## config.mk

```make
export PLATFORM = asap7
export DESIGN_NAME = seq_signed_multiplier
export DESIGN_NICKNAME = d
export VERILOG_FILES = /design/src/rtl/seq_mult_pkg.sv /design/src/rtl/seq_mult_datapath.sv /design/src/rtl/twos_complementor.sv /design/src/rtl/seq_signed_multiplier.sv
export SDC_FILE = /design/constraint.sdc
export NUM_CORES = 1
export LEC_CHECK = 0
export ABC_AREA = 1
export BUFFER_PORTS_ARGS = -buffer_cell BUFx3_ASAP7_75t_R
export CAP_MARGIN = 10
export CORE_AREA = 1 1 12.4 12.6
export CORNER = TC
export DETAILED_ROUTE_END_ITERATION = 16
export DIE_AREA = 0 0 13.4 13.6
export SYNTH_ARGS = -nofsm -noshare
export SYNTH_HDL_FRONTEND = slang
export SYNTH_SLANG_ARGS = --single-unit
```

## constraint.sdc

```tcl
# times in ps, capacitances in fF
create_clock -name clk -period 500 [get_ports clk]
set_input_delay 25 -clock clk [delete_from_list [all_inputs] [get_ports clk]]
set_output_delay 25 -clock clk [all_outputs]
set_load 2 [all_outputs]
```

## src/rtl/seq_mult_pkg.sv

```systemverilog
// rtl/seq_mult_pkg.sv - shared types and helper functions for the sequential multiplier
package seq_mult_pkg;

  typedef enum logic [1:0] {IDLE, CALC, DONE} mult_state_t;

  // prod holds the 2*w-bit product zero-extended to 64 bits.
  function automatic logic calc_overflow(input logic [63:0] prod, input int w, input logic sgn);
    logic ovf;
    ovf = 1'b0;
    for (int i = 0; i < 64; i++) begin
      if (i >= w && i < 2 * w) begin
        if (sgn) ovf = ovf | (prod[i] != prod[w-1]);
        else     ovf = ovf | prod[i];
      end
    end
    return ovf;
  endfunction

  // Result is right-aligned in w bits; callers truncate to their width.
  function automatic logic [31:0] sat_value(input int w, input logic sgn, input logic negative);
    logic [31:0] ones;
    ones = 32'hFFFF_FFFF >> (32 - w);
    if (!sgn)          return ones;
    else if (negative) return ones ^ (ones >> 1);
    else               return ones >> 1;
  endfunction

endpackage

```

## src/rtl/seq_mult_datapath.sv

```systemverilog
// rtl/seq_mult_datapath.sv - shift-add accumulator with final conditional negate
module seq_mult_datapath #(
  parameter int WIDTH = 8
) (
  input  logic                 clk,
  input  logic                 rst_n,
  input  logic                 load,
  input  logic                 step,
  input  logic                 neg,
  input  logic [WIDTH-1:0]     mcand,
  input  logic [WIDTH-1:0]     mplier,
  output logic [2*WIDTH-1:0]   final_product
);

  logic [2*WIDTH:0] acc_q;
  logic [2*WIDTH:0] acc_next;
  logic [WIDTH-1:0] mcand_q;
  logic [WIDTH-1:0] mplier_q;
  logic [WIDTH:0]   upper_sum;

  always_comb begin
    upper_sum = acc_q[2*WIDTH:WIDTH];
    if (mplier_q[0]) upper_sum = acc_q[2*WIDTH:WIDTH] + {1'b0, mcand_q};
    acc_next = {upper_sum, acc_q[WIDTH-1:0]} >> 1;
  end

  // Negating zero yields zero, so no special case is needed for a zero magnitude.
  assign final_product = (2*WIDTH)'(neg ? -acc_next : acc_next);

  always_ff @(posedge clk) begin
    if (!rst_n) begin
      acc_q    <= '0;
      mcand_q  <= '0;
      mplier_q <= '0;
    end else if (load) begin
      acc_q    <= '0;
      mcand_q  <= mcand;
      mplier_q <= mplier;
    end else if (step) begin
      acc_q    <= acc_next;
      mplier_q <= mplier_q >> 1;
    end
  end

endmodule

```

## src/rtl/twos_complementor.sv

```systemverilog
// rtl/twos_complementor.sv - conditional two's-complement negation
module twos_complementor #(
  parameter int WIDTH = 8
) (
  input  logic [WIDTH-1:0] x,
  input  logic             en,
  output logic [WIDTH-1:0] y
);

  assign y = en ? (~x + WIDTH'(1)) : x;

endmodule

```

## src/rtl/seq_signed_multiplier.sv

```systemverilog
// rtl/seq_signed_multiplier.sv - multi-cycle signed/unsigned multiplier (option: SEQ_SIGNED_MULTIPLIER_SATURATE_EN)
module seq_signed_multiplier
  import seq_mult_pkg::*;
#(
  parameter int WIDTH = 8,
  parameter int CNT_W = $clog2(WIDTH + 1)
) (
  input  logic                 clk,
  input  logic                 rst_n,
  input  logic                 in_valid,
  output logic                 in_ready,
  input  logic                 is_signed,
  input  logic [WIDTH-1:0]     a,
  input  logic [WIDTH-1:0]     b,
  output logic                 out_valid,
  input  logic                 out_ready,
  output logic [2*WIDTH-1:0]   product,
  output logic [WIDTH-1:0]     product_narrow,
  output logic                 overflow
);

  mult_state_t state_q, state_d;
  logic [CNT_W-1:0]   cnt_q;
  logic               neg_q;
  logic               signed_q;
  logic               accept;
  logic               last_iter;
  logic [WIDTH-1:0]   a_mag, b_mag;
  logic [2*WIDTH-1:0] final_product;
  logic               final_ovf;
  logic [WIDTH-1:0]   final_narrow;

  twos_complementor #(.WIDTH(WIDTH)) u_mag_a (
    .x  (a),
    .en (is_signed & a[WIDTH-1]),
    .y  (a_mag)
  );

  twos_complementor #(.WIDTH(WIDTH)) u_mag_b (
    .x  (b),
    .en (is_signed & b[WIDTH-1]),
    .y  (b_mag)
  );

  seq_mult_datapath #(.WIDTH(WIDTH)) u_datapath (
    .clk           (clk),
    .rst_n         (rst_n),
    .load          (accept),
    .step          (state_q == CALC),
    .neg           (neg_q),
    .mcand         (a_mag),
    .mplier        (b_mag),
    .final_product (final_product)
  );

  assign in_ready  = (state_q == IDLE);
  assign out_valid = (state_q == DONE);
  assign accept    = in_valid & in_ready;
  assign last_iter = (state_q == CALC) && (cnt_q == CNT_W'(1));

  always_comb begin
    state_d = state_q;
    case (state_q)
      IDLE:    if (in_valid)  state_d = CALC;
      CALC:    if (cnt_q == CNT_W'(1)) state_d = DONE;
      DONE:    if (out_ready) state_d = IDLE;
      default: state_d = IDLE;
    endcase
  end

  assign final_ovf = calc_overflow(64'(final_product), WIDTH, signed_q);

`ifdef SEQ_SIGNED_MULTIPLIER_SATURATE_EN
  assign final_narrow = final_ovf
    ? WIDTH'(sat_value(WIDTH, signed_q, final_product[2*WIDTH-1]))
    : final_product[WIDTH-1:0];
`else
  assign final_narrow = final_product[WIDTH-1:0];
`endif

  always_ff @(posedge clk) begin
    if (!rst_n) begin
      state_q        <= IDLE;
      cnt_q          <= '0;
      neg_q          <= 1'b0;
      signed_q       <= 1'b0;
      product        <= '0;
      product_narrow <= '0;
      overflow       <= 1'b0;
    end else begin
      state_q <= state_d;
      if (accept) begin
        cnt_q    <= CNT_W'(WIDTH);
        neg_q    <= is_signed & (a[WIDTH-1] ^ b[WIDTH-1]);
        signed_q <= is_signed;
      end else if (state_q == CALC) begin
        cnt_q <= cnt_q - CNT_W'(1);
      end
      // Results only change on completion; they persist through DONE and IDLE.
      if (last_iter) begin
        product        <= final_product;
        product_narrow <= final_narrow;
        overflow       <= final_ovf;
      end
    end
  end

endmodule

```

After elaboration in Yosys (flattened, before gate mapping). Cells that the tools add are included.

Flip-flop bits (word level): 65. Latch bits: 0. RAM bits: 0. Bits in read-only memories: 0. Memories: 0.

Add/sub/neg operators: 5. $mul: 0. Divide/modulo/power cells: 0. Magnitude comparators: 0. Equality and inequality tests: 14. Shifts and indexed selects: 0. Muxes and demuxes: 20. Bitwise gates (word level): 22. Reduce and logical (&&, ||, !) cells: 5.

Operators by type and width (count): two-way mux 8 bit (4); adder 8 x 1 -> 8 bit (second input constant) (2); two-way mux 16 bit (1); negation 16 bit (1); NOT 8 bit (2); bitwise OR 1 bit (14); adder 8 x 8 -> 9 bit (1); two-way mux 9 bit (1); two-way mux 1 bit (8); two-way mux 4 bit (2); inequality test 1 bit (8); two-way mux 2 bit (3); case mux 2 bit (3 select lines) (1); AND 1 bit (4); == test 4 x 1 -> 1 bit (second input constant) (1); inequality test 2 bit (second input constant) (2); subtractor 4 x 1 -> 4 bit (second input constant) (1); AND reduction 3 bit (1); == test 2 x 1 -> 1 bit (second input constant) (1); == test 2 bit (second input constant) (1); zero test 2 bit (1); inequality test 2 x 1 -> 1 bit (second input constant) (1); nonzero test 2 bit (1); OR reduction 2 bit (1); 3 further kinds (3).

Depth between registers and ports, before layout. Gate-level depths: netlist of the first run.

Word-level depth: 20. Gate-level depth with buffers: 17.

Cells and area by module. From an unflattened synthesis of the first run, not the netlist that was laid out.

Cell total of the unflattened synthesis: 499. Area total of the unflattened synthesis: 59.778 sq um.

By module, submodules not included: seq_mult_datapath (instances 1, cells each 282, area an instance 34.423 sq um, seq. area each 9.040 sq um); seq_signed_multiplier (instances 1, cells each 163, area an instance 19.289 sq um, seq. area each 7.290 sq um); twos_complementor (instances 2, cells each 27, area an instance 3.033 sq um, seq. area each 0.000 sq um).

Worst setup path before layout of the first run. No wires, ideal clock.

Kind: reg-to-reg. Start: register u_datapath.mcand_q[0]. End: register overflow. Library setup time: 21.3 ps. Arrival time: 387.1 ps. Data required time: 478.7 ps. Slack: 91.6 ps. Stages on the path, launching flop included: 18. Path buffers: 0. Period minus slack after synthesis: 408.4 ps. Cell sequence: DFFHQNx1 > NOR2x2 > FAx1 > INVx1 > NAND2x1 > AOI21x1 > AOI21x1 > OR2x2 > AOI21x1 > NOR2x1 > INVx2 > NAND3x1 > NAND2x2 > INVx1 > NOR2x1 > NAND2x1 > NAND2x1 > AOI21x1.

Longest elaborated chain between the ends: 20. Elaborated cells between the ends (all ways): 34.

Ends and longest elaborated chain: start: declaration (line seq_mult_datapath.sv:17) `logic [WIDTH-1:0] mcand_q;`; start signal: assignment (line seq_mult_datapath.sv:37) `mcand_q <= mcand;`; adder 8 x 8 -> 9 bit (*) (line seq_mult_datapath.sv:23) `if (mplier_q[0]) upper_sum = acc_q[2*WIDTH:WIDTH] + {1'b0, mcand_q};`; two-way mux 9 bit (*) (line seq_mult_datapath.sv:23); negation 16 bit (line seq_mult_datapath.sv:28) `assign final_product = (2*WIDTH)'(neg ? -acc_next : acc_next);`; two-way mux 16 bit (*) (line seq_mult_datapath.sv:28); inequality test 1 bit (line seq_mult_pkg.sv:12) `if (sgn) ovf = ovf | (prod[i] != prod[w-1]);`; two-way mux 1 bit (line seq_mult_pkg.sv:12); bitwise OR 1 bit, on equally long branches (line seq_mult_pkg.sv:13, seq_mult_pkg.sv:12); two-way mux 1 bit (line seq_mult_pkg.sv:12); [4 not listed]; bitwise OR 1 bit, on equally long branches (line seq_mult_pkg.sv:13, seq_mult_pkg.sv:12); two-way mux 1 bit (line seq_mult_pkg.sv:12); bitwise OR 1 bit, on equally long branches (line seq_mult_pkg.sv:13, seq_mult_pkg.sv:12); two-way mux 1 bit (line seq_mult_pkg.sv:12); bitwise OR 1 bit, on equally long branches (line seq_mult_pkg.sv:13, seq_mult_pkg.sv:12); two-way mux 1 bit (line seq_mult_pkg.sv:12); bitwise OR 1 bit, on equally long branches (line seq_mult_pkg.sv:13, seq_mult_pkg.sv:12); two-way mux 1 bit (*) (line seq_mult_pkg.sv:12); end signal: assignment (line seq_signed_multiplier.sv:103) `overflow <= final_ovf;`; end: declaration (line seq_signed_multiplier.sv:19) `output logic overflow`.

Every way passes the cells marked *; elsewhere a longest branch is shown, timed or not. A chain may end at the register's enable or synchronous reset.

Worst setup path in the final report of the first run. Same ends and word-level chain as after synthesis.

==> impl_metrics.toml, run 1 <==
[status]
status = "complete, no violations"

[cts]
numClockSinks = 56
htreeDepth = 2
ctsResizeCount = 0
cts-root-buf = "BUFx4"
clockBufferDepth = 2
clock_latency_ps = 61
clk_pin_slew_ps = 32
cts_tree = "built"
cts_buffers = 5
cts_setup_buffers = 0
ctsHoldBuffers = 12

[critical_path]
crit_end = "overflow"
crit_arrival_ps = 477
reg2reg_slack_ps = 69
crit_fanout = 5
worstSetupPathType = "reg -> reg"
cp_data_required_time_ps = 546
end_kind = "flip-flop"
critPathLaunchType = "flip-flop"
reg2regPathDepth = 15
crit-reg2reg-launch = "u_datapath.mcand_q[0]"
crit_start = "u_datapath.mcand_q[0]"
worstReg2RegEnd = "overflow"

[global_route]
grt_pass1_wl_um = 1600
gr-usage-m3_pct = 13.7
grt_usage_pct = 6.74
grt_use_m4_pct = 1.93
gr-max-usage-layer = "M2"
use_m2_pct = 15.1
grt_max_degree = 26
grt_pass1_vias = 3658
overflow = 0

[synth]
syn_area_um2 = 56.6
synth_area_per_cell_um2 = 0.118
synth_top_area_cell = "DFFHQNx1"
synth_warnings = 1
synth_nets = 501
syn_inst = 479
ys_ff_latch = 56
ys_seq_area_share_pct = 28.8
synth_top_area_share_pct = 28.8
netlist_top_cells_area = "DFFHQNx1 (29%), OA21x2 (7.9%), NOR2x1 (7.6%)"
synth.distinct_cells = 35

[routing]
viasPerCell = 6.10
vias = 3754
initialDrtViolationCount = 61
drtPass1Iterations = 3
drc = 0
wl_um = 944
ant_nets = 0
drt-wirelength-per-cell_um = 1.53

[layout]
fin_cells = 615
nets = 552
syn_to_final_growth_pct = 12.9
antenna_cells = 0
utilization_pct = 49.7
design_area_um2 = 63.9
final_layout_size_suffix_gt1_share_pct = 34.5

[sta]
hold_violations = 0
skew_ps = 3.83
max_slew_margin_pct = 59.5
drv_slew = 0
whs_ps = 3.85
setup_ws_ps = 68.6
tightest_slew_ps = 130
max_freq_mhz = 2320
setup_viol = 0
grt_setup_unrepaired = "no"
fin_crit_sh_pct = 86.3
fin_tns_setup_ps = 0
fin_crit_ps = 431

[placed_design]
place_inst = 592
hpwl_um = 746
place_area_um2 = 61.7
port_buffers = 47
gp_congestion = 0.541
dp_slack_ps = 72.8

[power]
p_leak_nw = 60.0
finalPower_uw = 328
power.density_nw_per_um2 = 5130
ir_drop_v = 0.00204

[floorplanning]
fp.dieW_um = 13.4
boundaryPins = 48
die_h_um = 13.6
fp.coreArea_um2 = 129
rows = 42
start_util_pct = 44.0
die_area_um2 = 182

[worst_hold_path]
hold_class = "in -> reg"

[job]
max-cap-violations = 0
## cells in the mapped netlist
cell,instances
BUFx3,1
INVx3,1
AO21x1,31
BUFx2,20
NAND2x1,41
NOR3x1,2
AND2x2,17
NAND3x1,6
OA211x2,2
OR4x1,1
NAND2x2,2
DFFHQNx1,56
XNOR2x1,1
OAI21x1,21
XNOR2x2,6
INVx1,72
BUFx6f,3
NOR2x1,49
AO22x1,2
XOR2x1,3
NAND3x2,1
XOR2x2,21
NOR2x2,4
AO21x2,1
AOI21x1,34
OR2x2,3
OR3x1,5
AO221x1,1
AND3x1,6
AOI211x1,2
FAx1,1
AO32x1,13
INVx2,5
AOI221x1,1
OA21x2,44
## worst min-delay path by stage
stage,startpoint,endpoint,slack (ps),cells past startpoint
finish,b[0],u_datapath.mplier_q[1],4,3
detailed placement,a[0],u_datapath.mcand_q[0],52,2
global route,b[0],u_datapath.mplier_q[1],2,3
global placement,a[0],u_datapath.mcand_q[0],52,2
CTS,rst_n,u_datapath.mplier_q[6],0.9,2
floorplan,a[0],u_datapath.mcand_q[0],32,1
## cell usage in the layout (no fill, tap or decap), types with 3 or more instances in the layout
master,count
INVx1,72
DFFHQNx1,56
BUFx3,53
NOR2x1,49
OA21x2,44
NAND2x1,41
AOI21x1,34
AO21x1,31
XOR2x2,21
OAI21x1,21
AND2x2,17
BUFx2,16
AO32x1,13
AND3x1,6
XNOR2x2,6
NAND3x1,6
INVx2,5
OR3x1,5
BUFx4,5
NOR2x2,4
XOR2x1,3
OR2x2,3
## critical path: stages (launching register included)
cell,delay [ps]
DFFHQNx1,82
NOR2x2,23
FAx1,56
NOR2x1,15
AO21x2,27
NOR2x1,21
NAND2x1,16
OAI21x1,24
NAND2x2,28
NOR2x2,20
XOR2x1,29
NAND2x1,20
NOR2x1,15
NAND2x1,13
NAND2x1,11
AOI21x1,12
## final cells by class
type | count | area (um2)
clock buffers | 7 | 1.02
clock inverters | 1 | 0.102
fillers | 672 | 64.6
inverters | 78 | 3.51
multi-input cells | 321 | 34.8
flip-flops and latches | 56 | 16.3
well taps | 84 | 2.45
repair buffers | 68 | 5.73
## registers in the layout (all words and copies together) (netlist names)
signal,cells
product,16
u_datapath.acc_q,15
u_datapath.mcand_q,8
u_datapath.mplier_q,8
cnt_q,4
state_q,2
neg_q,1
overflow,1
signed_q,1
## where the power goes
| group | leakage, nW | internal, mW | switching [mW] |
|---|---|---|---|
| Sequential | 12.4 | 0.142 | 0.00685 |
| Combinational | 46.1 | 0.0408 | 0.0526 |
| Clock | 1.51 | 0.0414 | 0.0445 |
| Total | 60.0 | 0.224 | 0.104 |
## cell families (layout without fill, tap and decap cells)
logic type / after synthesis / in the layout / synth area share (%)
flops: 56 / 56 / 28.8
xor+xnor: 31 / 31 / 8.88
buf+inv: 102 / 154 / 9.71
simple gates: 137 / 137 / 23.2
compound gates: 152 / 152 / 29.0
fa+ha+maj: 1 / 1 / 0.360
## metal layers
layer / routed length [um] / share of wire, %
M7: 0 / 0
M6: 0 / 0
M5: 20 / 2.1
M4: 62 / 6.6
M3: 453 / 48
M2: 407 / 43
No activity file was read; power rests on OpenSTA's default activity.
==> inputs of run 2 (changes only) <==
--- a/config.mk
+++ b/config.mk
@@ -10,6 +10,7 @@
 export CAP_MARGIN = 10
 export CORE_AREA = 1 1 12.4 12.6
 export CORNER = TC
+export CTS_BUF_LIST = BUFx16f_ASAP7_75t_R
 export DETAILED_ROUTE_END_ITERATION = 16
 export DIE_AREA = 0 0 13.4 13.6
 export SYNTH_ARGS = -nofsm -noshare
==> impl_metrics.toml, run 2 (synthesized netlist as in run 1, its figures left out) <==
[status]
status = "complete, no violations"

[cts]
htreeDepth = 2
cts_tree = "built"
ctsHoldBuffers = 0
cts-root-buf = "BUFx16f"
clk_pin_slew_ps = 13
numClockSinks = 56
clockBufferDepth = 2
ctsResizeCount = 0
cts_buffers = 5
cts_setup_buffers = 0
clock_latency_ps = 43

[floorplanning]
die_h_um = 13.6
fp.dieW_um = 13.4
start_util_pct = 44.0
rows = 42
boundaryPins = 48
die_area_um2 = 182
fp.coreArea_um2 = 129

[layout]
final_common_cell = "INVx1"
antenna_cells = 0
seqCellArea_um2 = 16.3
layout_common_cells = "INVx1 (73), DFFHQNx1 (56), BUFx3 (53)"
multi_input_area_um2 = 34.8
nets = 537
top_regs = "product: 16 flops, u_datapath.acc_q: 15 flops"
fin_cells = 600
final_layout_size_suffix_gt1_share_pct = 32.4
utilization_pct = 49.6
filler_cell_count = 673
top_register = "product"
largest_reg_flops = 16
syn_to_final_growth_pct = 12.7

[routing]
viasPerCell = 6.14
initialDrtViolationCount = 51
drtPass1Iterations = 3
wl_um = 928
wl_m3_um = 438
drc = 0
vias = 3683
wl_m2_um = 405
ant_nets = 0
m4_length_um = 64
drt-wirelength-per-cell_um = 1.55

[critical_path]
crit-reg2reg-launch = "u_datapath.mcand_q[0]"
cp_data_required_time_ps = 525
crit_arrival_ps = 453
critPathLaunchType = "flip-flop"
crit_fanout = 5
worstSetupPathType = "reg -> reg"
crit_start = "u_datapath.mcand_q[0]"
end_kind = "flip-flop"

[sta]
grt_setup_unrepaired = "no"
skew_ps = 3.46
fin_tns_setup_ps = 0
max_freq_mhz = 2340
setup_ws_ps = 72.0
setup_viol = 0
drv_slew = 0
max_slew_margin_pct = 58.8
tightest_slew_ps = 132
whs_ps = 5.54
hold_violations = 0
fin_crit_sh_pct = 85.6
fin_crit_ps = 428

[placed_design]
hpwl_um = 746
gp_congestion = 0.541
place_inst = 592
port_buffers = 47
dp_slack_ps = 72.8

[power]
p_leak_nw = 60.7
power.density_nw_per_um2 = 5930
ir_drop_v = 0.00201

[global_route]
grt_pass1_vias = 3606
grt_pass1_wl_um = 1580
overflow = 0
grt_max_degree = 26
grt_usage_pct = 6.66

[job]
max-cap-violations = 0

[worst_hold_path]
hold_path_startpoint = "a[0]"
hold_class = "in -> reg"
-- run 2: critical path, cell delays in order, from the launching register on --
cell and delay (ps):
DFFHQNx1 77, NOR2x2 23, FAx1 56, NOR2x1 15
AO21x2 27, NOR2x1 21, NAND2x1 16, OAI21x1 24
NAND2x2 28, NOR2x2 20, XOR2x1 29, NAND2x1 20
NOR2x1 15, NAND2x1 13, NAND2x1 11, AOI21x1 12
-- run 2: per-stage QoR --
| stage | power (mW) | cell area [um2] |
|---|---|---|
| finish | 0.378 | 63.8 |
| global route | 0.390 | 63.8 |
| CTS | 0.381 | 63.8 |
| detailed placement | 0.247 | 61.7 |
| global placement | 0.246 | 61.7 |
| floorplan | 0.234 | 56.6 |
-- run 2: final timing paths --
kind / depth (start not counted) / end / slack, ps
max: 15 / overflow / 72
min: 2 / u_datapath.mcand_q[0] / 6
max reg2reg: 15 / overflow / 72
min reg2reg: 1 / product[0] / 53
-- run 2: metal layers --
metal / share of wire, % / vias to the layer above / global-route usage [%]
M4: 6.9 / 16 / 1.93
M7: 0 / - / 0
M5: 2.2 / 0 / 1.89
M1: - / 1606 / -
M6: 0 / 0 / 0
M3: 47 / 104 / 13.5
M2: 44 / 1957 / 15.0
-- run 2: area by class of cell --
cell class	instances	share of cell area, %
repair buffers	53	7.27
flip-flops and latches	56	25.6
inverters	78	5.51
well taps	84	3.84
multi-input cells	321	54.5
clock inverters	2	0.229
clock buffers	6	3.02
-- run 2: power breakdown --
part           switching, mW  internal, mW
Combinational         0.0521        0.0393
Clock                 0.0515        0.0845
Sequential           0.00684         0.144
Total                  0.110         0.268
==> inputs of run 3 (changes only) <==
--- a/config.mk
+++ b/config.mk
@@ -8,11 +8,11 @@
 export ABC_AREA = 1
 export BUFFER_PORTS_ARGS = -buffer_cell BUFx3_ASAP7_75t_R
 export CAP_MARGIN = 10
-export CORE_AREA = 1 1 12.4 12.6
+export CORE_AREA = 1 1 13.9 14.1
 export CORNER = TC
 export CTS_BUF_LIST = BUFx16f_ASAP7_75t_R
 export DETAILED_ROUTE_END_ITERATION = 16
-export DIE_AREA = 0 0 13.4 13.6
+export DIE_AREA = 0 0 14.9 15.1
 export SYNTH_ARGS = -nofsm -noshare
 export SYNTH_HDL_FRONTEND = slang
 export SYNTH_SLANG_ARGS = --single-unit
==> impl_metrics.toml, run 3 (synthesized netlist as in run 1, its figures left out) <==
[cts]
clock_latency_ps = 44
cts_setup_buffers = 0
numClockSinks = 56
ctsHoldBuffers = 0
clk_pin_slew_ps = 13
htreeDepth = 2
cts_buffers = 5
ctsResizeCount = 0
cts-root-buf = "BUFx16f"
cts_tree = "built"
clockBufferDepth = 2

[sta]
fin_crit_sh_pct = 85.8
hold_violations = 0
setup_viol = 0
fin_tns_setup_ps = 0
tightest_slew_ps = 129
max_freq_mhz = 2330
drv_slew = 0
max_slew_margin_pct = 59.6
grt_setup_unrepaired = "no"
skew_ps = 4.74
fin_crit_ps = 429

[layout]
filler_cell_count = 806
nets = 537
final_layout_size_suffix_gt1_share_pct = 32.6
largest_reg_flops = 16
top_regs = "product: 16 flops, u_datapath.acc_q: 15 flops"
layout_common_cells = "INVx1 (72), DFFHQNx1 (56), BUFx3 (53)"
top_register = "product"
antenna_cells = 0
final_common_cell = "INVx1"
seqCellArea_um2 = 16.3
multi_input_area_um2 = 34.8
syn_to_final_growth_pct = 13.8

[status]
status = "complete, no violations"

[critical_path]
crit_arrival_ps = 453
critPathLaunchType = "flip-flop"
crit_fanout = 5
end_kind = "flip-flop"
reg2regPathDepth = 15
cp_data_required_time_ps = 525
worstSetupPathType = "reg -> reg"

[routing]
drtPass1Iterations = 3
drc = 0
vias = 3773
wl_um = 978
ant_nets = 0
drt-wirelength-per-cell_um = 1.60
viasPerCell = 6.17
initialDrtViolationCount = 85

[floorplanning]
rows = 48
fp.dieW_um = 14.9
start_util_pct = 34.0
die_h_um = 15.1
boundaryPins = 48
fp.coreArea_um2 = 167
die_area_um2 = 225

[worst_hold_path]
hold_class = "in -> reg"
min_path_cells = 2

[placed_design]
gp_congestion = 0.571
port_buffers = 47
hpwl_um = 786

[global_route]
overflow = 0
grt_pass1_wl_um = 1670
grt_use_m4_pct = 1.68
grt_max_degree = 26
grt_usage_pct = 5.56
use_m2_pct = 13.2
grt_pass1_vias = 3669
gr-usage-m3_pct = 10.9
gr-max-usage-layer = "M2"

[job]
max-cap-violations = 0

[power]
finalPower_uw = 394
p_leak_nw = 61.2
power.density_nw_per_um2 = 6120
ir_drop_v = 0.00199
run 3: changes by cell type in the layout (fill, tap and decap cells not counted), sizes merged:
| cell | before | now |
|---|---|---|
| INV | 80 | 79 |
| BUF | 59 | 60 |
run 3: worst paths after layout:
| path | startpoint | endpoint | slack, ps |
|---|---|---|---|
| setup reg to reg | u_datapath.mcand_q[0] | overflow | 71 |
| hold reg to reg | product[0] | product[0] | 53 |
| hold / removal | a[0] | u_datapath.mcand_q[0] | 7 |
| setup / recovery | u_datapath.mcand_q[0] | overflow | 71 |
run 3: layer usage:
metal | wire length (um) | vias up
M1 | - | 1610
M5 | 13 | 0
M6 | 0 | 0
M4 | 61 | 9
M7 | 0 | -
M2 | 450 | 2030
M3 | 453 | 124
run 3: layout make-up:
class	count	share of cell area, %
tap	96	4.34
clock inverter	1	0.158
multi-input combinational	321	54.0
sequential	56	25.3
timing repair buffer	53	7.20
clock buffer	7	3.48
inverter	78	5.45
run 3: critical path, stage by stage, from the launching register on:
cell      delay, ps
DFFHQNx1         76
NOR2x2           23
FAx1             57
NOR2x1           15
AO21x2           28
NOR2x1           21
NAND2x1          17
OAI21x1          24
NAND2x2          27
NOR2x2           20
XOR2x1           29
NAND2x1          19
NOR2x1           15
NAND2x1          13
NAND2x1          11
AOI21x1          13
run 3: where the power goes:
group	total [mW]	internal, mW	switching, mW
clock	0.151	0.0977	0.0535
sequential	0.151	0.144	0.00713
combinational	0.0919	0.0393	0.0525
total	0.394	0.281	0.113
run 3: through the flow:
step,hold slack (ps),cell area (um2),setup slack (ps),instances,utilization [%]
global route,4.80,64.4,47.0,612,38.7
detailed placement,52.0,62.1,74.7,604,37.3
CTS,4.74,64.4,71.1,612,38.7
global placement,52.4,62.1,81.2,604,37.3
finish,6.55,64.4,71.2,612,38.7
floorplan,32.1,56.6,91.6,479,-
